The PDK used here is ASAP7 with modified .lib files: the timing, capacitance and power values were changed, while the .lef, .gds and wire RC files are unchanged. All results below are for the modified .lib, and differ from what the original PDK gives.

File: src/rtl/axi_ctrl_master.sv
// axi_ctrl_master
// Turns single control-register commands into AXI-lite read or write
// transactions, with one transaction in flight at a time. It returns one
// response per command. If an AXI phase is not completed within TIMEOUT
// cycles, the transaction is abandoned.
//
// Ports:
//   clk, reset                     clock, async active-high reset
//   cmd_valid/cmd_ready            command handshake
//   cmd_write/addr/wdata/wstrb     command payload (write=1, read=0)
//   rsp_valid/rsp_ready            response handshake
//   rsp_rdata/rsp_resp/rsp_timeout response payload
//   ar*, r*                        AXI-lite read channels (master side)
//   aw*, w*, b*                    AXI-lite write channels (master side)
//   busy                           high whenever the FSM is not in IDLE
//
// state   | meaning
// IDLE    | waiting for a command, cmd_ready high
// WR_REQ  | AW and W offered, each dropped independently once accepted
// WR_RESP | bready high, waiting for the write response
// RD_REQ  | arvalid high, waiting for arready
// RD_DATA | rready high, waiting for read data
// RSP     | rsp_valid high with a stable payload until rsp_ready
module axi_ctrl_master #(
  parameter int ADDR_W  = 12,
  parameter int DATA_W  = 32,
  parameter int TIMEOUT = 256
) (
  input  logic                clk,
  input  logic                reset,
  input  logic                cmd_valid,
  output logic                cmd_ready,
  input  logic                cmd_write,
  input  logic [ADDR_W-1:0]   cmd_addr,
  input  logic [DATA_W-1:0]   cmd_wdata,
  input  logic [DATA_W/8-1:0] cmd_wstrb,
  output logic                rsp_valid,
  input  logic                rsp_ready,
  output logic [DATA_W-1:0]   rsp_rdata,
  output logic [1:0]          rsp_resp,
  output logic                rsp_timeout,
  output logic [ADDR_W-1:0]   araddr,
  output logic                arvalid,
  input  logic                arready,
  input  logic [DATA_W-1:0]   rdata,
  input  logic [1:0]          rresp,
  input  logic                rvalid,
  output logic                rready,
  output logic [ADDR_W-1:0]   awaddr,
  output logic                awvalid,
  input  logic                awready,
  output logic [DATA_W-1:0]   wdata,
  output logic [DATA_W/8-1:0] wstrb,
  output logic                wvalid,
  input  logic                wready,
  input  logic                bvalid,
  input  logic [1:0]          bresp,
  output logic                bready,
  output logic                busy
);

  localparam logic [15:0] CNT_LAST = 16'(TIMEOUT - 1);

  typedef enum logic [2:0] {IDLE, WR_REQ, WR_RESP, RD_REQ, RD_DATA, RSP} state_t;

  state_t      state;
  logic [15:0] phase_cnt;
  logic        aw_done, w_done;
  logic        aw_ok, w_ok, in_phase, phase_done, timeout_now;

  // aw_done/w_done remember a handshake from an earlier cycle. This lets the
  // two write channels be accepted in any order.
  assign aw_ok = aw_done | (awvalid & awready);
  assign w_ok  = w_done  | (wvalid & wready);

  assign in_phase = (state == WR_REQ) || (state == WR_RESP) ||
                    (state == RD_REQ) || (state == RD_DATA);

  assign phase_done = ((state == WR_REQ)  && aw_ok && w_ok)        ||
                      ((state == WR_RESP) && bvalid && bready)     ||
                      ((state == RD_REQ)  && arvalid && arready)   ||
                      ((state == RD_DATA) && rvalid && rready);

  // A handshake on the last allowed cycle wins over the timeout.
  assign timeout_now = in_phase && !phase_done && (phase_cnt == CNT_LAST);

  always_ff @(posedge clk or posedge reset) begin
    if (reset) begin
      state       <= IDLE;
      phase_cnt   <= '0;
      aw_done     <= 1'b0;
      w_done      <= 1'b0;
      cmd_ready   <= 1'b0;
      busy        <= 1'b0;
      rsp_valid   <= 1'b0;
      rsp_rdata   <= '0;
      rsp_resp    <= '0;
      rsp_timeout <= 1'b0;
      araddr      <= '0;
      arvalid     <= 1'b0;
      rready      <= 1'b0;
      awaddr      <= '0;
      awvalid     <= 1'b0;
      wdata       <= '0;
      wstrb       <= '0;
      wvalid      <= 1'b0;
      bready      <= 1'b0;
    end else if (timeout_now) begin
      state       <= RSP;
      phase_cnt   <= '0;
      awvalid     <= 1'b0;
      wvalid      <= 1'b0;
      arvalid     <= 1'b0;
      bready      <= 1'b0;
      rready      <= 1'b0;
      rsp_valid   <= 1'b1;
      rsp_timeout <= 1'b1;
      rsp_resp    <= 2'b10;
      rsp_rdata   <= '0;
    end else begin
      case (state)
        IDLE: begin
          cmd_ready <= 1'b1;
          if (cmd_valid && cmd_ready) begin
            cmd_ready   <= 1'b0;
            busy        <= 1'b1;
            rsp_timeout <= 1'b0;
            phase_cnt   <= '0;
            aw_done     <= 1'b0;
            w_done      <= 1'b0;
            if (cmd_write) begin
              state   <= WR_REQ;
              awaddr  <= cmd_addr;
              wdata   <= cmd_wdata;
              wstrb   <= cmd_wstrb;
              awvalid <= 1'b1;
              wvalid  <= 1'b1;
            end else begin
              state   <= RD_REQ;
              araddr  <= cmd_addr;
              arvalid <= 1'b1;
            end
          end
        end
        WR_REQ: begin
          if (awvalid && awready) awvalid <= 1'b0;
          if (wvalid && wready)   wvalid  <= 1'b0;
          aw_done <= aw_ok;
          w_done  <= w_ok;
          if (aw_ok && w_ok) begin
            state     <= WR_RESP;
            bready    <= 1'b1;
            phase_cnt <= '0;
          end else begin
            phase_cnt <= phase_cnt + 16'd1;
          end
        end
        WR_RESP: begin
          if (bvalid && bready) begin
            state     <= RSP;
            bready    <= 1'b0;
            rsp_valid <= 1'b1;
            rsp_resp  <= bresp;
            rsp_rdata <= '0;
            phase_cnt <= '0;
          end else begin
            phase_cnt <= phase_cnt + 16'd1;
          end
        end
        RD_REQ: begin
          if (arvalid && arready) begin
            state     <= RD_DATA;
            arvalid   <= 1'b0;
            rready    <= 1'b1;
            phase_cnt <= '0;
          end else begin
            phase_cnt <= phase_cnt + 16'd1;
          end
        end
        RD_DATA: begin
          if (rvalid && rready) begin
            state     <= RSP;
            rready    <= 1'b0;
            rsp_valid <= 1'b1;
            rsp_rdata <= rdata;
            rsp_resp  <= rresp;
            phase_cnt <= '0;
          end else begin
            phase_cnt <= phase_cnt + 16'd1;
          end
        end
        RSP: begin
          if (rsp_ready) begin
            state     <= IDLE;
            rsp_valid <= 1'b0;
            cmd_ready <= 1'b1;
            busy      <= 1'b0;
          end
        end
        default: state <= IDLE;
      endcase
    end
  end

endmodule

File: config.mk
export PLATFORM = asap7
export DESIGN_NAME = axi_ctrl_master
export DESIGN_NICKNAME = d
export VERILOG_FILES = /design/src/rtl/axi_ctrl_master.sv
export SDC_FILE = /design/constraint.sdc
export NUM_CORES = 1
export LEC_CHECK = 0
export BUFFER_PORTS_ARGS = -buffer_cell BUFx2_ASAP7_75t_R
export CORE_UTILIZATION = 58
export CORNER = TC
export CTS_BUF_LIST = BUFx8_ASAP7_75t_R BUFx16f_ASAP7_75t_R
export DETAILED_ROUTE_END_ITERATION = 6
export PLACE_DENSITY = 0.88
export REMOVE_ABC_BUFFERS = 1
export SYNTH_ARGS = -nofsm -noshare
export SYNTH_HDL_FRONTEND = slang
export SYNTH_SLANG_ARGS = --single-unit
export TC_NLDM_LIB_FILES = /design/modified/asap7sc7p5t_AO_RVT_TT_nldm_211120.lib /design/modified/asap7sc7p5t_INVBUF_RVT_TT_nldm_220122.lib /design/modified/asap7sc7p5t_OA_RVT_TT_nldm_211120.lib /design/modified/asap7sc7p5t_SIMPLE_RVT_TT_nldm_211120.lib /design/modified/asap7sc7p5t_SEQ_RVT_TT_nldm_220123.lib
File: constraint.sdc
# times in ps, capacitances in fF
create_clock -name clk -period 2260 [get_ports clk]
set_input_delay 339 -clock clk [delete_from_list [all_inputs] [get_ports clk]]
set_output_delay 339 -clock clk [all_outputs]
set_load 1 [all_outputs]
File: asap7_excerpts/config.mk
# Some lines of asap7/config.mk
# A value set with ?= is a default, which the design's own settings replace.
export DONT_USE_CELLS          = *x1p*_ASAP7* *xp*_ASAP7*
export DONT_USE_CELLS          += SDF* ICG*
export MIN_ROUTING_LAYER       ?= M2
export MIN_CLK_ROUTING_LAYER   ?= M4
export MAX_ROUTING_LAYER       ?= M7
File: asap7_excerpts/tech.lef
# Some lines of asap7/lef/asap7_tech_1x_201209.lef
LAYER M1
  TYPE ROUTING ;
  DIRECTION VERTICAL ;
  PITCH 0.036 ;
  WIDTH 0.018 ;
END M1
LAYER M2
  TYPE ROUTING ;
  DIRECTION HORIZONTAL ;
  WIDTH 0.018 ;
  PITCH 0.045 0.036 ;
END M2
LAYER M3
  TYPE ROUTING ;
  DIRECTION VERTICAL ;
  PITCH 0.036 ;
  WIDTH 0.018 ;
END M3
LAYER M4
  TYPE ROUTING ;
  DIRECTION HORIZONTAL ;
  PITCH 0.048 ;
  WIDTH 0.024 ;
END M4
LAYER M5
  TYPE ROUTING ;
  DIRECTION VERTICAL ;
  PITCH 0.048 ;
  WIDTH 0.024 ;
END M5
LAYER M6
  TYPE ROUTING ;
  DIRECTION HORIZONTAL ;
  PITCH 0.064 ;
  WIDTH 0.032 ;
END M6
LAYER M7
  TYPE ROUTING ;
  DIRECTION VERTICAL ;
  PITCH 0.064 ;
  WIDTH 0.032 ;
  TYPE ROUTING ;
  DIRECTION VERTICAL ;
END M7
# Some lines of asap7/lef/asap7sc7p5t_28_R_1x_220121a.lef
SITE asap7sc7p5t
  CLASS CORE ;
  SIZE 0.054 BY 0.270 ;
END asap7sc7p5t
File: asap7_excerpts/setRC.tcl
# Some lines of asap7/setRC.tcl
# Resistance in kohm and capacitance in fF, per um of wire. Final timing uses extracted values instead.
set_layer_rc -layer M2 -resistance 4.62311E-02 -capacitance 1.84542E-01
set_layer_rc -layer M3 -resistance 3.63251E-02 -capacitance 1.53955E-01
set_layer_rc -layer M4 -resistance 2.03083E-02 -capacitance 1.89434E-01
set_layer_rc -layer M5 -resistance 1.93005E-02 -capacitance 1.71593E-01
set_layer_rc -layer M6 -resistance 1.18619E-02 -capacitance 1.76146E-01
set_layer_rc -layer M7 -resistance 1.25311E-02 -capacitance 1.47030E-01
set_wire_rc -signal -resistance 3.23151E-02 -capacitance 1.73323E-01
set_wire_rc -clock -resistance 5.13971E-02 -capacitance 1.44549E-01
File: asap7_excerpts/modified/cells.lib
/* Modified .lib (not the original ASAP7 values) */
/* An excerpt, not the whole library; the values are the modified ones that the flow read. It holds,
   for a selection of cell families, the type with the most instances after synthesis of the first
   run. Some cells of the worst setup path after layout of the first run are included. Some of that
   path's arcs have their delay table, with only the index points near the path's slews and loads.
   Where several tables fit an arc's edges, the slowest sets its delay; tables that set no delay on
   this path are left out. Further tables are examples, with their first few index points only.
   Units and nominal conditions, the same in each file, are given once. Other cells, attributes and
   tables are omitted. */
/* /design/modified/asap7sc7p5t_AO_RVT_TT_nldm_211120.lib (modified) */
library (asap7sc7p5t_AO_RVT_TT_nldm_211120) {
  delay_model : table_lookup;
  capacitive_load_unit (1,ff);
  leakage_power_unit : "1pW";
  time_unit : "1ps";
  voltage_unit : "1V";
  input_threshold_pct_fall : 50;
  input_threshold_pct_rise : 50;
  nom_voltage : 0.7;
  output_threshold_pct_fall : 50;
  output_threshold_pct_rise : 50;
  slew_lower_threshold_pct_fall : 10;
  slew_lower_threshold_pct_rise : 10;
  slew_upper_threshold_pct_fall : 90;
  slew_upper_threshold_pct_rise : 90;
  lu_table_template (delay_template_7x7_x1) {
    variable_1 : input_net_transition;
    variable_2 : total_output_net_capacitance;
  }
  power_lut_template (power_template_7x7_x1) {
    variable_1 : input_transition_time;
    variable_2 : total_output_net_capacitance;
  }
  cell (AO21x1_ASAP7_75t_R) {
    area : 0.08748;
    leakage_power () {
      value : 90.9998;
    }
    pin (Y) {
      direction : output;
      function : "(A1 * A2) + (B)";
      max_capacitance : 46.08;
      internal_power () {
        related_pin : "B";
        when : "(!A1 * !A2)";
        rise_power (power_template_7x7_x1) {
          index_1 ("5, 10, 20");
          index_2 ("0.72, 1.44");
          values ( \
            "0.0778254, 0.080947", \
            "0.0746222, 0.0775675", \
            "0.0714837, 0.073966" \
          );
        }
      }
    }
    pin (A1) {
      direction : input;
      capacitance : 0.66167;
    }
    pin (A2) {
      direction : input;
      capacitance : 0.678324;
    }
    pin (B) {
      direction : input;
      capacitance : 0.679177;
    }
  }
  cell (AOI22x1_ASAP7_75t_R) {
    area : 0.1458;
    pin (Y) {
      direction : output;
      function : "(!A1 * !B1) + (!A1 * !B2) + (!A2 * !B1) + (!A2 * !B2)";
      max_capacitance : 46.08;
      timing () {
        related_pin : "A1";
        timing_sense : negative_unate;
        timing_type : combinational;
        when : "(A2 * !B1 * B2)";
        cell_rise (delay_template_7x7_x1) {
          index_1 ("20, 40");
          index_2 ("2.88, 5.76");
          values ( \
            "26.8404, 38.578", \
            "33.8543, 45.821" \
          );
        }
      }
    }
    pin (A1) {
      direction : input;
      capacitance : 1.27479;
    }
    pin (A2) {
      direction : input;
      capacitance : 1.43451;
    }
    pin (B1) {
      direction : input;
      capacitance : 1.16317;
    }
    pin (B2) {
      direction : input;
      capacitance : 1.33441;
    }
  }
}
/* /design/modified/asap7sc7p5t_INVBUF_RVT_TT_nldm_220122.lib (modified) */
library (asap7sc7p5t_INVBUF_RVT_TT_nldm_211120) {
  lu_table_template (delay_template_7x7_x1) {
    variable_1 : input_net_transition;
    variable_2 : total_output_net_capacitance;
  }
  cell (BUFx2_ASAP7_75t_R) {
    area : 0.0729;
    leakage_power () {
      value : 84.5841;
    }
    pin (Y) {
      direction : output;
      function : "A";
      max_capacitance : 92.16;
    }
    pin (A) {
      direction : input;
      capacitance : 0.683877;
    }
  }
  cell (BUFx3_ASAP7_75t_R) {
    area : 0.08748;
    pin (Y) {
      direction : output;
      function : "A";
      max_capacitance : 92.16;
      timing () {
        related_pin : "A";
        timing_sense : positive_unate;
        timing_type : combinational;
        cell_fall (delay_template_7x7_x1) {
          index_1 ("20, 40");
          index_2 ("23.04, 46.08, 92.16");
          values ( \
            "77.817, 119.142, 201.582", \
            "88.5743, 129.829, 212.251" \
          );
        }
      }
    }
    pin (A) {
      direction : input;
      capacitance : 0.805875;
    }
  }
  cell (INVx1_ASAP7_75t_R) {
    area : 0.04374;
    leakage_power () {
      value : 42.4618;
    }
    pin (Y) {
      direction : output;
      function : "!A";
      max_capacitance : 46.08;
      timing () {
        related_pin : "A";
        timing_sense : negative_unate;
        timing_type : combinational;
        cell_fall (delay_template_7x7_x1) {
          index_1 ("160, 320");
          index_2 ("5.76, 11.52");
          values ( \
            "95.5924, 138.194", \
            "127.992, 187.017" \
          );
        }
      }
    }
    pin (A) {
      direction : input;
      capacitance : 0.712917;
    }
  }
}
/* /design/modified/asap7sc7p5t_OA_RVT_TT_nldm_211120.lib (modified) */
library (asap7sc7p5t_OA_RVT_TT_nldm_211120) {
  lu_table_template (delay_template_7x7_x1) {
    variable_1 : input_net_transition;
    variable_2 : total_output_net_capacitance;
  }
  power_lut_template (power_template_7x7_x1) {
    variable_1 : input_transition_time;
    variable_2 : total_output_net_capacitance;
  }
  cell (OA21x2_ASAP7_75t_R) {
    area : 0.10206;
    leakage_power () {
      value : 104.915;
    }
    pin (Y) {
      direction : output;
      function : "(A1 * B) + (A2 * B)";
      max_capacitance : 92.16;
      timing () {
        related_pin : "A1";
        timing_sense : positive_unate;
        timing_type : combinational;
        cell_rise (delay_template_7x7_x1) {
          index_1 ("5, 10, 20");
          index_2 ("1.44, 2.88, 5.76");
          values ( \
            "31.5524, 37.0691, 46.6441", \
            "33.8274, 39.3404, 48.9036", \
            "38.7792, 44.2084, 53.7885" \
          );
        }
      }
      internal_power () {
        related_pin : "B";
        when : "(!A1 * A2)";
        rise_power (power_template_7x7_x1) {
          index_1 ("5, 10, 20");
          index_2 ("1.44, 2.88, 5.76");
          values ( \
            "0.188795, 0.197919, 0.207175", \
            "0.18477, 0.193619, 0.203112", \
            "0.180222, 0.184318, 0.194629" \
          );
        }
      }
    }
    pin (A1) {
      direction : input;
      capacitance : 0.582418;
    }
    pin (A2) {
      direction : input;
      capacitance : 0.614136;
    }
    pin (B) {
      direction : input;
      capacitance : 0.601287;
    }
  }
}
/* /design/modified/asap7sc7p5t_SIMPLE_RVT_TT_nldm_211120.lib (modified) */
library (asap7sc7p5t_SIMPLE_RVT_TT_nldm_211120) {
  lu_table_template (delay_template_7x7_x1) {
    variable_1 : input_net_transition;
    variable_2 : total_output_net_capacitance;
  }
  cell (AND2x4_ASAP7_75t_R) {
    area : 0.1458;
    pin (Y) {
      direction : output;
      function : "(A * B)";
      max_capacitance : 184.32;
      timing () {
        related_pin : "A";
        timing_sense : positive_unate;
        timing_type : combinational;
        cell_fall (delay_template_7x7_x1) {
          index_1 ("80, 160, 320");
          index_2 ("5.76, 11.52");
          values ( \
            "59.4889, 66.9243", \
            "78.2265, 86.1099", \
            "104.212, 112.899" \
          );
        }
      }
    }
    pin (A) {
      direction : input;
      capacitance : 1.47286;
    }
    pin (B) {
      direction : input;
      capacitance : 1.42044;
    }
  }
  cell (AND4x1_ASAP7_75t_R) {
    area : 0.10206;
    leakage_power () {
      value : 93.9704;
    }
    pin (Y) {
      direction : output;
      function : "(A * B * C * D)";
      max_capacitance : 46.08;
    }
    pin (A) {
      direction : input;
      capacitance : 0.856253;
    }
    pin (B) {
      direction : input;
      capacitance : 0.79563;
    }
    pin (C) {
      direction : input;
      capacitance : 0.790998;
    }
    pin (D) {
      direction : input;
      capacitance : 0.817602;
    }
  }
  cell (NAND2x1_ASAP7_75t_R) {
    area : 0.08748;
    leakage_power () {
      value : 66.6019;
    }
    pin (Y) {
      direction : output;
      function : "(!A) + (!B)";
      max_capacitance : 46.08;
    }
    pin (A) {
      direction : input;
      capacitance : 0.960478;
    }
    pin (B) {
      direction : input;
      capacitance : 0.960621;
    }
  }
  cell (NAND2x2_ASAP7_75t_R) {
    area : 0.1458;
    pin (Y) {
      direction : output;
      function : "(!A) + (!B)";
      max_capacitance : 92.16;
      timing () {
        related_pin : "A";
        timing_sense : negative_unate;
        timing_type : combinational;
        cell_rise (delay_template_7x7_x1) {
          index_1 ("80, 160");
          index_2 ("11.52, 23.04, 46.08");
          values ( \
            "79.8947, 111.966, 173.979", \
            "110.326, 151.926, 215.963" \
          );
        }
      }
    }
    pin (A) {
      direction : input;
      capacitance : 1.86439;
    }
    pin (B) {
      direction : input;
      capacitance : 1.97833;
    }
  }
  cell (NOR2x1_ASAP7_75t_R) {
    area : 0.08748;
    leakage_power () {
      value : 46.7758;
    }
    pin (Y) {
      direction : output;
      function : "(!A * !B)";
      max_capacitance : 46.08;
      timing () {
        related_pin : "A";
        timing_sense : negative_unate;
        timing_type : combinational;
        cell_rise (delay_template_7x7_x1) {
          index_1 ("5, 10");
          index_2 ("0.72, 1.44");
          values ( \
            "12.7247, 16.5714", \
            "14.7862, 18.6633" \
          );
        }
      }
    }
    pin (A) {
      direction : input;
      capacitance : 1.19162;
    }
    pin (B) {
      direction : input;
      capacitance : 1.21044;
    }
  }
  cell (OR3x1_ASAP7_75t_R) {
    area : 0.08748;
    leakage_power () {
      value : 54.3326;
    }
    pin (Y) {
      direction : output;
      function : "(A) + (B) + (C)";
      max_capacitance : 46.08;
      timing () {
        related_pin : "A";
        timing_sense : positive_unate;
        timing_type : combinational;
        cell_rise (delay_template_7x7_x1) {
          index_1 ("5, 10");
          index_2 ("0.72, 1.44, 2.88");
          values ( \
            "14.7682, 18.1652, 24.6206", \
            "16.6282, 20.0187, 26.4844" \
          );
        }
      }
    }
    pin (A) {
      direction : input;
      capacitance : 0.774877;
    }
    pin (B) {
      direction : input;
      capacitance : 0.724511;
    }
    pin (C) {
      direction : input;
      capacitance : 0.724886;
    }
  }
  cell (TIEHIx1_ASAP7_75t_R) {
    area : 0.04374;
    leakage_power () {
      value : 0.622551;
    }
    pin (H) {
      direction : output;
      function : "1";
    }
  }
  cell (XOR2x2_ASAP7_75t_R) {
    area : 0.16038;
    leakage_power () {
      value : 181.864;
    }
    pin (Y) {
      direction : output;
      function : "(A * !B) + (!A * B)";
      max_capacitance : 92.16;
      timing () {
        related_pin : "A";
        timing_sense : positive_unate;
        timing_type : combinational;
        when : "!B";
        cell_rise (delay_template_7x7_x1) {
          index_1 ("5, 10");
          index_2 ("1.44, 2.88, 5.76");
          values ( \
            "34.492, 40.3417, 50.3671", \
            "36.2983, 42.1439, 52.1692" \
          );
        }
      }
    }
    pin (A) {
      direction : input;
      capacitance : 1.04975;
    }
    pin (B) {
      direction : input;
      capacitance : 1.10812;
    }
  }
}
/* /design/modified/asap7sc7p5t_SEQ_RVT_TT_nldm_220123.lib (modified) */
library (asap7sc7p5t_SEQ_RVT_TT_nldm_220123) {
  lu_table_template (delay_template_7x7) {
    variable_1 : input_net_transition;
    variable_2 : total_output_net_capacitance;
  }
  power_lut_template (passive_power_template_7x1) {
    variable_1 : input_transition_time;
  }
  cell (DFFASRHQNx1_ASAP7_75t_R) {
    area : 0.37908;
    leakage_power () {
      value : 219.302;
    }
    pin (QN) {
      direction : output;
      function : "IQN";
      max_capacitance : 46.08;
      timing () {
        related_pin : "CLK";
        timing_sense : non_unate;
        timing_type : rising_edge;
        cell_rise (delay_template_7x7) {
          index_1 ("20, 40");
          index_2 ("11.52, 23.04");
          values ( \
            "184.443, 262.383", \
            "193.885, 272.092" \
          );
        }
      }
    }
    pin (CLK) {
      direction : input;
      capacitance : 0.64343;
      internal_power () {
        when : "(!D * !RESETN * !SETN * !QN)";
        rise_power (passive_power_template_7x1) {
          index_1 ("5, 10, 20");
          values ( \
            "0.226962, 0.224492, 0.220344" \
          );
        }
      }
    }
    pin (D) {
      direction : input;
      capacitance : 0.780734;
    }
    pin (RESETN) {
      direction : input;
      capacitance : 1.02831;
    }
    pin (SETN) {
      direction : input;
      capacitance : 1.50044;
    }
    ff (IQN,IQNN) {
      clear : "!SETN";
      clocked_on : "CLK";
      next_state : "!D";
      preset : "!RESETN";
    }
  }
}
Results with the modified .lib:
### Word-level counts from Yosys, hierarchy flattened

Cells that the tools add are included.

| word-level totals | value |
|---|---|
| flip-flop bits (word level) | 124 |
| input bits | 94 |
| output and inout port bits | 103 |
| logic and storage cells | 155 |

| operators by class | value |
|---|---|
| $add $sub $neg | 1 |
| eq/ne operators | 18 |
| muxes and demuxes | 60 |
| bitwise operators | 6 |
| reduce and logical (&&, ||, !) cells | 51 |

Operators by type and width:

| kind | number |
|---|---|
| two-way mux 16 bit | 6 |
| two-way mux 32 bit | 3 |
| case mux 16 bit (5 select lines) | 1 |
| case mux 32 bit (2 select lines) | 1 |
| AND reduction 4 bit | 7 |
| two-way mux 1 bit | 26 |
| two-way mux 3 bit | 7 |
| != test 3 x 2 -> 1 bit (second input constant) | 6 |
| case mux 1 bit (2 select lines) | 9 |
| case mux 3 bit (6 select lines) | 1 |
| logical AND 1 bit | 17 |
| adder 16 x 1 -> 16 bit (second input constant) | 1 |
| equality test 16 x 8 -> 1 bit (second input constant) | 1 |
| AND reduction 3 bit | 5 |
| nonzero test 3 bit | 5 |
| != test 3 bit (second input constant) | 4 |
| two-way mux 2 bit | 4 |
| nonzero test 2 bit | 4 |
| equality test 3 x 2 -> 1 bit (second input constant) | 2 |
| equality test 3 bit (second input constant) | 2 |
| logical OR 1 bit | 6 |
| AND reduction 6 bit | 1 |
| nonzero test 6 bit | 1 |
| != test 2 bit (second input constant) | 2 |
| 10 further kinds | 14 |

### Logic depth before layout (Yosys ltp)

Gate-level depths: netlist of the first run.

| logic depth | value |
|---|---|
| depth after elaboration | 12 |
| mapped depth | 9 |
| mapped depth without buffers | 7 |

### Least setup slack after synthesis of the first run

Ideal clock, no wire load.

| path | value |
|---|---|
| kind | input -> register |
| from | input awready |
| to | register rsp_resp[1] |
| library setup time | 47.7 ps |
| arrival | 678.2 ps |
| required time | 2212.3 ps |
| path slack | 1534.1 ps |
| stages | 8 |
| buffers on the path | 1 |
| cell sequence | INVx1 OA21x2 NOR3x1 OR5x2 AOI22x1 NAND2x2 BUFx6f AOI21x1 |

| on the way | value |
|---|---|
| word-level cells in the longest chain between the ends | 12 |
| elaborated cells between the ends (all ways) | 15 |
| those cells by class | 2 x eq/ne; 1 x mux; 2 x bitwise; 10 x reduce/logical |

RTL lines:

| what | RTL line | RTL |
|---|---|---|
| start: declaration | 51 | `input logic awready,` |
| AND 1 bit * | 73 | `assign aw_ok = aw_done \| (awvalid & awready);` |
| OR 1 bit * | 73 |  |
| logical AND 1 bit * (2 in a row) | 79 | `assign phase_done = ((state == WR_REQ) && aw_ok && w_ok) \|\|` |
| logical OR 1 bit * | 79 |  |
| logical OR 1 bit * | 80 | `((state == WR_RESP) && bvalid && bready) \|\|` |
| logical OR 1 bit * | 81 | `((state == RD_REQ) && arvalid && arready) \|\|` |
| zero test 1 bit * | 85 | `assign timeout_now = in_phase && !phase_done && (phase_cnt == CNT_LAST);` |
| logical AND 1 bit * (2 in a row) | 85 |  |
| != test 3 x 2 -> 1 bit (no source line) / nonzero test 3 bit (equally long branches) | -- |  |
| AND reduction 3 bit (no source line) | -- |  |
| end signal: assignment | 163 | `rsp_resp <= bresp;` |
| end signal: assignment | 186 | `rsp_resp <= rresp;` |
| end: declaration | 40 | `output logic [1:0] rsp_resp,` |

Every way passes the cells marked *; elsewhere a longest branch is shown, timed or not.
A chain may end at the register's enable or synchronous reset.

### Final worst setup path of the first run

| path | value |
|---|---|
| from | register state[2] |
| to | register rsp_rdata[20] |

| on the way | value |
|---|---|
| word-level cells in the longest chain between the ends | 11 |
| elaborated cells between the ends (all ways) | 27 |
| those cells by class | 6 x eq/ne; 2 x mux; 19 x reduce/logical |

RTL lines:

| what | RTL line | RTL |
|---|---|---|
| start: declaration | 66 | `state_t state;` |
| start signal: assignment | 89 | `state <= IDLE;` |
| start signal: assignment | 109 | `state <= RSP;` |
| start signal: assignment | 132 | `state <= WR_REQ;` |
| equality test 3 x 1 -> 1 bit / equality test 3 x 2 -> 1 bit (equally long branches) | -- |  |
| logical AND 1 bit, on equally long branches (2 in a row) | 79, 80 |  |
| logical OR 1 bit | 79 |  |
| logical OR 1 bit | 80 |  |
| logical OR 1 bit | 81 |  |
| zero test 1 bit | 85 |  |
| logical AND 1 bit (2 in a row) | 85 |  |
| != test 3 x 2 -> 1 bit (no source line) / nonzero test 3 bit (equally long branches) | -- |  |
| AND reduction 3 bit (no source line) | -- |  |
| end signal: assignment | 185 | `rsp_rdata <= rdata;` |
| end: declaration | 39 | `output logic [DATA_W-1:0] rsp_rdata,` |

Several ways; a longest one is shown, not always the timed one.

### Use of the excerpt's cells after synthesis of the first run

Instances and area:

| cell type | number | area (um^2) |
|---|---|---|
| DFFASRHQNx1 | 124 | 47.006 |
| INVx1 | 111 | 4.855 |
| OA21x2 | 71 | 7.246 |
| AO21x1 | 64 | 5.599 |
| NAND2x1 | 32 | 2.799 |
| AND4x1 | 30 | 3.062 |
| BUFx2 | 25 | 1.822 |
| OR3x1 | 14 | 1.225 |
| NOR2x1 | 9 | 0.787 |
| XOR2x2 | 5 | 0.802 |
| AOI22x1 | 3 | 0.437 |
| BUFx3 | 3 | 0.262 |
| AND2x4 | 2 | 0.292 |
| NAND2x2 | 2 | 0.292 |
| TIEHIx1 | 1 | 0.044 |
| other types (19) | 111 | 12.218 |
| all cells | 607 | 88.748 |

### Worst setup path after layout of the first run, arc by arc

Loads are pin plus wire capacitance. Wire resistance can move a delay away from a plain table lookup.

| launch | value |
|---|---|
| kind | register -> register |
| clock arrival at the launching flip-flop | 150.4 ps |

Arcs:

| cell type | timing arc | edge in and out | input wire delay (ps) | input slew (ps) | fanout | load (fF) | arc delay (ps) |
|---|---|---|---|---|---|---|---|
| DFFASRHQNx1 | CLK to QN | rise to rise | 0.0 | 24.7 | 13 | 12.72 | 193.2 |
| INVx1 | A to Y | rise to fall | 2.1 | 215.2 | 8 | 7.38 | 120.1 |
| AND2x4 | A to Y | fall to fall | 0.4 | 148.0 | 6 | 6.61 | 76.3 |
| AOI22x1 | A1 to Y | fall to rise | 0.8 | 27.5 | 3 | 3.73 | 32.8 |
| AO31x2 | A3 to Y | rise to rise | 0.3 | 48.6 | 10 | 10.56 | 50.4 |
| AOI22x1 | B1 to Y | rise to fall | 0.3 | 57.4 | 1 | 0.88 | 19.6 |
| BUFx3 | A to Y | fall to fall | 0.1 | 22.8 | 36 | 34.18 | 92.2 |
| NAND2x2 | A to Y | fall to rise | 5.7 | 149.6 | 34 | 28.89 | 159.3 |
| AO21x2 | A2 to Y | rise to rise | 9.0 | 222.4 | 1 | 0.97 | 53.1 |

| at the end point | value |
|---|---|
| arrival | 966.4 ps |
| required time | 2375.5 ps |
| path slack | 1409.1 ps |

Results with the modified .lib:
==> results.sh, run 1 <==
export IMPL_cp_top_family="simple AND/OR/NAND/NOR gates"
export IMPL_drtPass1Iterations=4
export IMPL_power_density_nw_per_um2=3260
export IMPL_holdPathStages=1
export IMPL_tightest_slew_ps=258.3
export IMPL_highest_signal_layer="M5"
export IMPL_fmax_ghz=1.175
export IMPL_cp_common_cell="AOI22x1"
export IMPL_yosysTopAreaCell="DFFASRHQNx1"
export IMPL_crit_chain="INVx1 -> AND2x4 -> AOI22x1 -> AO31x2 -> AOI22x1 -> BUFx3 -> NAND2x2 -> AO21x2"
export IMPL_synth_top_cells_by_area="DFFASRHQNx1 53%, OA21x2 8.2%, AO21x1 6.3%"
export IMPL_grt_overflow=0
export IMPL_drc=0
export IMPL_final_common_cell="BUFx2"
export IMPL_port_buffers=196
export IMPL_cts_tree="done"
export IMPL_fin_nets=1010
export IMPL_fin_setup_tns_ps=0
export IMPL_core_area_um2=149.6
export IMPL_clk_pin_slew_ps=26
export IMPL_crit_path_max_fanout=36
export IMPL_area_growth_pct=30.10
export IMPL_endpoint_kind="register"
export IMPL_worstSkewPairLatency_ps=152
export IMPL_cts_resized=0
export IMPL_grt_pass1_vias=6267
export IMPL_design_area_um2=115.5
export IMPL_start_util_pct=59.33
export IMPL_drv_cap=0
export IMPL_cts_sinks=124
export IMPL_drtAntennaViolNets=0
export IMPL_die_x_um=14.37
export IMPL_reg2regPathDepth=8
export IMPL_gp_congestion=0.5755
export IMPL_grt_start_max_net_pins=71
export IMPL_arrival_ps=966
export IMPL_fin_skew_ps=12.31
export IMPL_die_y_um=14.37
export IMPL_numCtsBuffers=17
export IMPL_cp_num_cells=8
export IMPL_async_reset_ff_share_pct=100.0
export IMPL_dp_slack_ps=1354
export IMPL_synth_top_area_share_pct=52.97
export IMPL_wl_m3_um=961
export IMPL_cp_buffers_inverters=2
export IMPL_status="finished clean"
export IMPL_leakagePower_uw=0.06044
export IMPL_grt_pass1_wl_mm=3.092
export IMPL_max_slew_margin_pct=19.27
export IMPL_path_class="reg2reg"
export IMPL_yosys_warnings=1
export IMPL_syn_inst=607
export IMPL_hold_path_class="reg2reg"
export IMPL_hpwl_mm=1.380
export IMPL_finalSetupViolCount=0
export IMPL_detail_route_iter0_violations=139
export IMPL_period_share_pct=37.65
export IMPL_synth_cell_type_count=34
export IMPL_final_hold_viol_count=0
export IMPL_routed_via_density=6.649
export IMPL_placed_cell_area_um2=108.6
export IMPL_synth_main_ff_cell="DFFASRHQNx1"
export IMPL_diodes=0
export IMPL_rsz0062_at_grt="false"
export IMPL_ys_ff_latch=124
export IMPL_worstSetupStartpointType="register"
export IMPL_cp_required_ps=2376
export IMPL_dr_total_vias=6775
export IMPL_final_util_pct=77.18
export IMPL_ios=197
export IMPL_drv_slew=0
export IMPL_grt_use_total_pct=11.61
export IMPL_seq_area_frac_synth_pct=52.97
export IMPL_drive_gt1_share_pct=40.58
export IMPL_fp_row_count=45
export IMPL_syn_avg_cell_area_um2=0.1462
export IMPL_ctsHtreeMaxLevel=4
export IMPL_wl_m4_um=236
export IMPL_synth_area_um2=88.75
export IMPL_cp_slowest_cell="DFFASRHQNx1"
export IMPL_postCtsSetupBuffers=0
export IMPL_max_stage_delay_ps=193
export IMPL_wl_m2_um=614
export IMPL_cts_hold_buf=0
export IMPL_period_needed_ps=850.9
export IMPL_total_power_uw=376.4
export IMPL_worst_slack_ps=1409
export IMPL_die_area_um2=206.5
export IMPL_root_buffer="BUFx8"
export IMPL_wl_per_cell_um=1.911
export IMPL_wirelength_mm=1.947
export IMPL_ir_drop_mv=1.151
export IMPL_layout_common_cells="196 x BUFx2, 124 x DFFASRHQNx1, 124 x TIEHIx1"
export IMPL_ctsLongestPathBuffers=2
[path summary, 6_finish.rpt]
check | end | startpoint | slack [ps]
max in group asynchronous | rsp_valid | reset | 1764
max reg2reg | rsp_rdata[20] | state[2] | 1409
min reg2reg | w_done | w_done | 97
min in group asynchronous | wdata[31] | reset | 221
min | w_done | w_done | 97
max | rsp_rdata[20] | state[2] | 1409
[layout make-up]
cell class	count	area (um^2)
multi-input cells	335	33.68
clock buffers	17	5.307
tie cells	124	5.424
inverters	112	4.957
fillers	720	34.13
repair buffers	202	14.87
clock inverters	15	1.589
well taps	90	2.624
flip-flops and latches	124	47.01
[metrics by stage]
stage          hold slack, ps  cells
6_report                96.77   1019
5_1_grt                 98.88   1019
4_1_cts                 97.21   1019
3_5_place_dp            98.49    987
3_3_place_gp            96.88    987
2_1_floorplan           95.02    695
[per-layer routing]
metal / up-vias / global-route usage, %
M1: 2503 / -
M3: 538 / 23.19
M5: 0 / 5.514
M4: 147 / 3.978
M6: 0 / 0
M7: - / 0
M2: 3587 / 24.62
[logic make-up after synthesis]
logic type | Yosys count | share of synthesized area [%]
xor gates and xnor gates | 5 | 0.9036
AOI/OAI and AO/OA | 189 | 21.50
DFF | 124 | 52.97
other | 1 | 0.04929
and+or+nand+nor | 141 | 15.54
buffers and inverters | 147 | 9.036
[flip-flops by register name, summed over array words and instances (netlist names)]
name and flops:
aw_done 1, wstrb 4, state 3, rsp_resp 2, awvalid 1, rsp_valid 1
rsp_rdata 32, araddr 12, w_done 1, rsp_timeout 1, wvalid 1, phase_cnt 16
bready 1, cmd_ready 1, awaddr 12, wdata 32, busy 1, arvalid 1
rready 1
[Yosys cell counts, types with 2 or more instances]
library cell	instances
NAND2x2	2
AND4x1	30
OA21x2	71
INVx1	111
NOR2x1	9
AND4x2	5
AND3x1	16
AOI22x1	3
AND2x2	13
OR4x1	4
AOI21x1	6
OR2x2	8
AND2x4	2
AND5x1	2
AO21x1	64
BUFx3	3
BUFx6f	7
AND5x2	2
NAND2x1	32
BUFx2	25
OR3x1	14
OA211x2	3
DFFASRHQNx1	124
OAI21x1	10
XOR2x2	5
AO21x2	28
[power breakdown]
group          internal (uW)  leakage [uW]  total, uW  switching [uW]
Clock                   69.2       0.00665        112            42.5
Combinational           81.0        0.0380        168            86.6
Sequential              82.3        0.0158       97.1            14.8
Total                    232        0.0604        376             144
Note: power is estimated with default switching activity, not from simulation.
==> run 2, diff against run 1 <==
--- a/config.mk
+++ b/config.mk
@@ -6,11 +6,11 @@
 export NUM_CORES = 1
 export LEC_CHECK = 0
 export BUFFER_PORTS_ARGS = -buffer_cell BUFx2_ASAP7_75t_R
-export CORE_UTILIZATION = 58
+export CORE_UTILIZATION = 48
 export CORNER = TC
 export CTS_BUF_LIST = BUFx8_ASAP7_75t_R BUFx16f_ASAP7_75t_R
 export DETAILED_ROUTE_END_ITERATION = 6
-export PLACE_DENSITY = 0.88
+export PLACE_DENSITY = 0.78
 export REMOVE_ABC_BUFFERS = 1
 export SYNTH_ARGS = -nofsm -noshare
 export SYNTH_HDL_FRONTEND = slang
==> constraint.sdc (replaced) <==
# times in ps, capacitances in fF
create_clock -name clk -period 780 [get_ports clk]
set_input_delay 117 -clock clk [delete_from_list [all_inputs] [get_ports clk]]
set_output_delay 117 -clock clk [all_outputs]
set_load 1 [all_outputs]
Results with the modified .lib:
==> results.sh, run 2 (synthesis gave the netlist of run 1 again) <==
export IMPL_status="finished clean"
export IMPL_final_util_pct=65.35
export IMPL_n_fill_cell=996
export IMPL_drv_slew=0
export IMPL_wl_m4_um=235
export IMPL_path_class="reg2reg"
export IMPL_max_slew_margin_pct=20.76
export IMPL_numCtsBuffers=17
export IMPL_grt_pass1_wl_mm=3.195
export IMPL_dr_total_vias=7007
export IMPL_fin_setup_tns_ps=0
export IMPL_cts_sinks=124
export IMPL_port_buffers=196
export IMPL_drc=0
export IMPL_fin_nets=1061
export IMPL_ios=197
export IMPL_wirelength_mm=2.043
export IMPL_arrival_ps=761
export IMPL_ctsLongestPathBuffers=2
export IMPL_wl_m2_um=684
export IMPL_ir_drop_mv=3.201
export IMPL_rsz0062_at_grt="false"
export IMPL_drtPass1Iterations=4
export IMPL_r2r_slack_ps=134
export IMPL_die_area_um2=243.3
export IMPL_endpoint_kind="register"
export IMPL_detail_route_iter0_violations=195
export IMPL_worstSkewPairLatency_ps=150
export IMPL_area_growth_pct=34.75
export IMPL_final_seq_area_um2=47.01
export IMPL_die_y_um=15.60
export IMPL_drive_gt1_share_pct=43.72
export IMPL_layout_common_cells="244 x BUFx2, 124 x DFFASRHQNx1, 124 x TIEHIx1"
export IMPL_hold_ws_ps=4.138
export IMPL_cp_buffers_inverters=2
export IMPL_period_needed_ps=646.2
export IMPL_grt_use_total_pct=10.09
export IMPL_crit_path_max_fanout=35
export IMPL_period_share_pct=82.85
export IMPL_diodes=0
export IMPL_max_stage_delay_ps=173
export IMPL_critical_path_endpoint="rsp_rdata[7]"
export IMPL_reg2reg_from="state[0]"
export IMPL_wl_m3_um=988
export IMPL_hpwl_mm=1.431
export IMPL_hold_path_class="in2reg"
export IMPL_multi_input_area_um2=33.68
export IMPL_layout_cells_non_filler=1079
export IMPL_reg_top3="rsp_rdata: 32 flops, wdata: 32 flops, phase_cnt: 16 flops"
export IMPL_root_buffer="BUFx8"
export IMPL_gp_congestion=0.5944
export IMPL_placed_cell_area_um2=109.2
export IMPL_drv_cap=0
export IMPL_tightest_slew_ps=253.6
export IMPL_wl_per_cell_um=1.893
export IMPL_cp_top_family="flip-flops"
export IMPL_fmax_ghz=1.547
export IMPL_design_area_um2=119.6
export IMPL_core_area_um2=183.0
export IMPL_reg2regPathDepth=8
export IMPL_cp_num_cells=8
export IMPL_die_x_um=15.60
export IMPL_cts_resized=0
export IMPL_power_density_nw_per_um2=9198
export IMPL_clk_pin_slew_ps=26
export IMPL_routed_via_density=6.494
export IMPL_drtAntennaViolNets=0
export IMPL_cp_slowest_cell="DFFASRHQNx1"
export IMPL_worstSetupStartpointType="register"
export IMPL_ctsHtreeMaxLevel=4
export IMPL_grt_start_max_net_pins=57
export IMPL_timing_rr_end="rsp_rdata[7]"
export IMPL_dp_cells=1000
export IMPL_finalSetupViolCount=0
export IMPL_fp_row_count=50
export IMPL_final_common_cell="BUFx2"
export IMPL_cp_common_cell="AOI22x1"
export IMPL_cp_required_ps=895
export IMPL_crit_chain="INVx2 -> AND3x1 -> AOI22x1 -> AO31x2 -> AOI22x1 -> BUFx6f -> AND4x2 -> AO21x1"
export IMPL_final_hold_viol_count=0
export IMPL_worstSetupStartpoint="state[0]"
export IMPL_start_util_pct=48.50
export IMPL_leakagePower_uw=0.06282
export IMPL_grt_pass1_vias=6556
export IMPL_grt_overflow=0
export IMPL_fin_skew_ps=10.64
export IMPL_cts_tree="done"
run 2: changes by cell type in the layout (fill, tap and decap cells not counted):
cell and change:
BUFx2 +48, BUFx3 +2, BUFx6f +1, CKINVDCx6p67 +1
CKINVDCx8 -1, INVx1 -1, INVx3 -1, INVx5 +1
run 2: layout make-up:
type                            count  share of cell area (%)
Clock buffer                       17                   4.438
Clock inverter                     14                   1.341
Sequential cell                   124                   39.31
Tie cell                          124                   4.535
Multi-Input combinational cell    335                   28.16
Tap cell                          100                   2.438
Inverter                          112                   4.145
Timing Repair Buffer              253                   15.63
run 2: worst min path at each step:
| stage | start | end | slack (ps) | cells after the start |
|---|---|---|---|---|
| finish | rdata[5] | rsp_rdata[5] | 4 | 3 |
| floorplan | arvalid | arvalid | 95 | 1 |
| global placement | aw_done | aw_done | 98 | 1 |
| CTS | cmd_addr[4] | araddr[4] | 0.3 | 2 |
| detailed placement | aw_done | aw_done | 99 | 1 |
| global route | rdata[30] | rsp_rdata[30] | 0.03 | 3 |
run 2: through the flow:
stage	setup WS, ps	power (uW)
global placement	161.2	768.4
detailed placement	149.3	772.0
finish	133.8	1100
floorplan	-161.0	619.3
global route	119.6	1135
CTS	151.3	1102
run 2: repair_timing:
item / CTS / global route
endpoints found under the hold margin: 46 / 8
endpoints found under the setup margin: 0 / 0
setup buffers: 0 / 0
hold buffers: 42 / 6
run 2: worst register-to-register path: stages (launching register included):
cell	delay, ps
DFFASRHQNx1	173
INVx2	82
AND3x1	64
AOI22x1	29
AO31x2	48
AOI22x1	36
BUFx6f	72
AND4x2	86
AO21x1	22
run 2: layer usage:
layer / track usage, % / vias to the layer above / part of all wire (%)
M7: 0 / - / 0
M6: 0 / 2 / 0
M5: 4.520 / 2 / 6.6
M4: 2.930 / 149 / 12
M3: 20.04 / 504 / 48
M2: 22.31 / 3746 / 33
M1: - / 2604 / -
run 2: power breakdown:
group	total, uW	leakage [uW]	internal (uW)	switching (uW)
clock	325	0.00664	200	125
combinational	496	0.0404	240	256
sequential	278	0.0158	238	39.8
total	1100	0.0628	679	421
==> run 3, diff against run 2 <==
--- a/config.mk
+++ b/config.mk
@@ -6,11 +6,11 @@
 export NUM_CORES = 1
 export LEC_CHECK = 0
 export BUFFER_PORTS_ARGS = -buffer_cell BUFx2_ASAP7_75t_R
-export CORE_UTILIZATION = 48
+export CORE_UTILIZATION = 54
 export CORNER = TC
 export CTS_BUF_LIST = BUFx8_ASAP7_75t_R BUFx16f_ASAP7_75t_R
 export DETAILED_ROUTE_END_ITERATION = 6
-export PLACE_DENSITY = 0.78
+export PLACE_DENSITY = 0.83
 export REMOVE_ABC_BUFFERS = 1
 export SYNTH_ARGS = -nofsm -noshare
 export SYNTH_HDL_FRONTEND = slang
==> constraint.sdc (replaced) <==
# times in ps, capacitances in fF
create_clock -name clk -period 614 [get_ports clk]
set_input_delay 92.1 -clock clk [delete_from_list [all_inputs] [get_ports clk]]
set_output_delay 92.1 -clock clk [all_outputs]
set_load 1 [all_outputs]
Results with the modified .lib:
==> results.sh, run 3 (synthesis gave the netlist of run 1 again) <==
export IMPL_final_common_cell="BUFx2"
export IMPL_tightest_slew_ps=249.3
export IMPL_r2r_slack_ps=20
export IMPL_drv_cap=0
export IMPL_final_hold_viol_count=0
export IMPL_endpoint_kind="register"
export IMPL_hpwl_mm=1.482
export IMPL_worst_slack_ps=19.60
export IMPL_timing_rr_end="rsp_rdata[8]"
export IMPL_reg_top3="rsp_rdata: 32 flops, wdata: 32 flops, phase_cnt: 16 flops"
export IMPL_die_y_um=14.82
export IMPL_cp_buffers_inverters=2
export IMPL_fin_nets=1115
export IMPL_diodes=0
export IMPL_wl_per_cell_um=1.995
export IMPL_start_util_pct=54.88
export IMPL_crit_path_max_fanout=29
export IMPL_grt_overflow=0
export IMPL_period_needed_ps=594.4
export IMPL_min_to="busy"
export IMPL_dr_total_vias=7534
export IMPL_clk_pin_slew_ps=26
export IMPL_cp_slowest_cell="DFFASRHQNx1"
export IMPL_ctsLongestPathBuffers=2
export IMPL_fp_row_count=47
export IMPL_fin_setup_tns_ps=0
export IMPL_layout_common_cells="286 x BUFx2, 124 x DFFASRHQNx1, 124 x TIEHIx1"
export IMPL_drtAntennaViolNets=0
export IMPL_hp_start="rsp_ready"
export IMPL_drv_slew=0
export IMPL_period_share_pct=96.81
export IMPL_area_growth_pct=40.87
export IMPL_routed_via_density=6.679
export IMPL_cp_top_family="simple AND/OR/NAND/NOR gates"
export IMPL_cp_required_ps=730
export IMPL_fin_skew_ps=10.20
export IMPL_cts_sinks=124
export IMPL_status="finished clean"
export IMPL_worstSetupStartpointType="register"
export IMPL_die_area_um2=219.6
export IMPL_root_buffer="BUFx8"
export IMPL_ir_drop_mv=3.950
export IMPL_path_class="reg2reg"
export IMPL_drive_gt1_share_pct=46.81
export IMPL_port_buffers=196
export IMPL_grt_start_max_net_pins=57
export IMPL_grt_use_total_pct=12.63
export IMPL_power_density_nw_per_um2=11510
export IMPL_finalSetupViolCount=0
export IMPL_leakagePower_uw=0.06651
export IMPL_gp_congestion=0.5930
export IMPL_hold_path_class="in2reg"
export IMPL_arrival_ps=710
export IMPL_detail_route_iter0_violations=149
export IMPL_holdPathStages=3
export IMPL_rsz0062_at_grt="false"
export IMPL_drtPass1Iterations=4
export IMPL_layout_cells_non_filler=1128
export IMPL_cts_tree="done"
export IMPL_fmax_ghz=1.682
export IMPL_numCtsBuffers=17
export IMPL_grt_pass1_vias=7330
export IMPL_ctsHtreeMaxLevel=4
export IMPL_crit_chain="BUFx3 -> OR2x2 -> NOR3x1 -> OR5x2 -> AOI22x1 -> BUFx6f -> AND4x2 -> AO21x1"
export IMPL_grt_pass1_wl_mm=3.500
export IMPL_dp_cells=1005
export IMPL_reg2reg_from="state[0]"
export IMPL_die_x_um=14.82
export IMPL_max_slew_margin_pct=22.08
export IMPL_max_stage_delay_ps=146
export IMPL_drc=0
export IMPL_wirelength_mm=2.250
export IMPL_worstSkewPairLatency_ps=150
export IMPL_ios=197
export IMPL_reg2regPathDepth=8
export IMPL_dp_slack_ps=13.47
export IMPL_core_area_um2=161.7
==> run 3: per-stage QoR <==
stage / total power [uW] / utilization (%) / instance area, um^2 / hold slack, ps
after floorplan: 786.7 / - / 91.02 / 95.02
after global placement: 986.6 / 68.18 / 110.3 / 96.76
after detailed placement: 993.4 / 68.18 / 110.3 / 98.20
after CTS: 1429 / 77.11 / 124.7 / 0.1280
after global routing: 1480 / 77.31 / 125.0 / 0.1217
final: 1439 / 77.31 / 125.0 / 3.580
==> run 3: layer usage <==
layer  wire [um]  vias up  track usage (%)
M6             0        0                0
M5           142        0            4.935
M3          1169      687            27.46
M7             0        -                0
M4           273      173            3.418
M2           664     3961            25.93
M1             -     2713                -
==> run 3: area by class of cell <==
class / count / area [um^2]
clock buffer: 17 / 5.307
clock inverter: 15 / 2.799
fill: 696 / 36.70
inverter: 112 / 4.972
multi-input combinational: 335 / 33.68
sequential: 124 / 47.01
tap: 94 / 2.741
tie: 124 / 5.424
timing repair buffer: 307 / 23.09
==> run 3: how the worst max path moves through the flow <==
| stage | startpoint | end | cells after the start |
|---|---|---|---|
| after floorplan | state[2] | awaddr[0] | 5 |
| after global placement | state[1] | rsp_rdata[7] | 8 |
| after detailed placement | state[1] | rsp_rdata[7] | 8 |
| after CTS | state[1] | rsp_rdata[8] | 8 |
| after global routing | state[0] | rsp_rdata[8] | 8 |
| final | state[0] | rsp_rdata[8] | 8 |
==> run 3: worst min-delay path: cells and delay by family <==
family	cells	cell delay (ps)
simple gates	1	44
buf+inv	1	31
compound gates	1	13
==> run 3: what timing repair did <==
item | CTS | global route
gates resized for setup | 0 | 1
setup endpoints to repair | 0 | 31
setup buffers | 0 | 1
hold buffers | 87 | 3
endpoints found under the hold margin | 149 | 3
==> run 3: where the power goes <==
group	internal [uW]	switching [uW]
combinational	320	340
clock	257	167
sequential	303	51.0
total	880	559
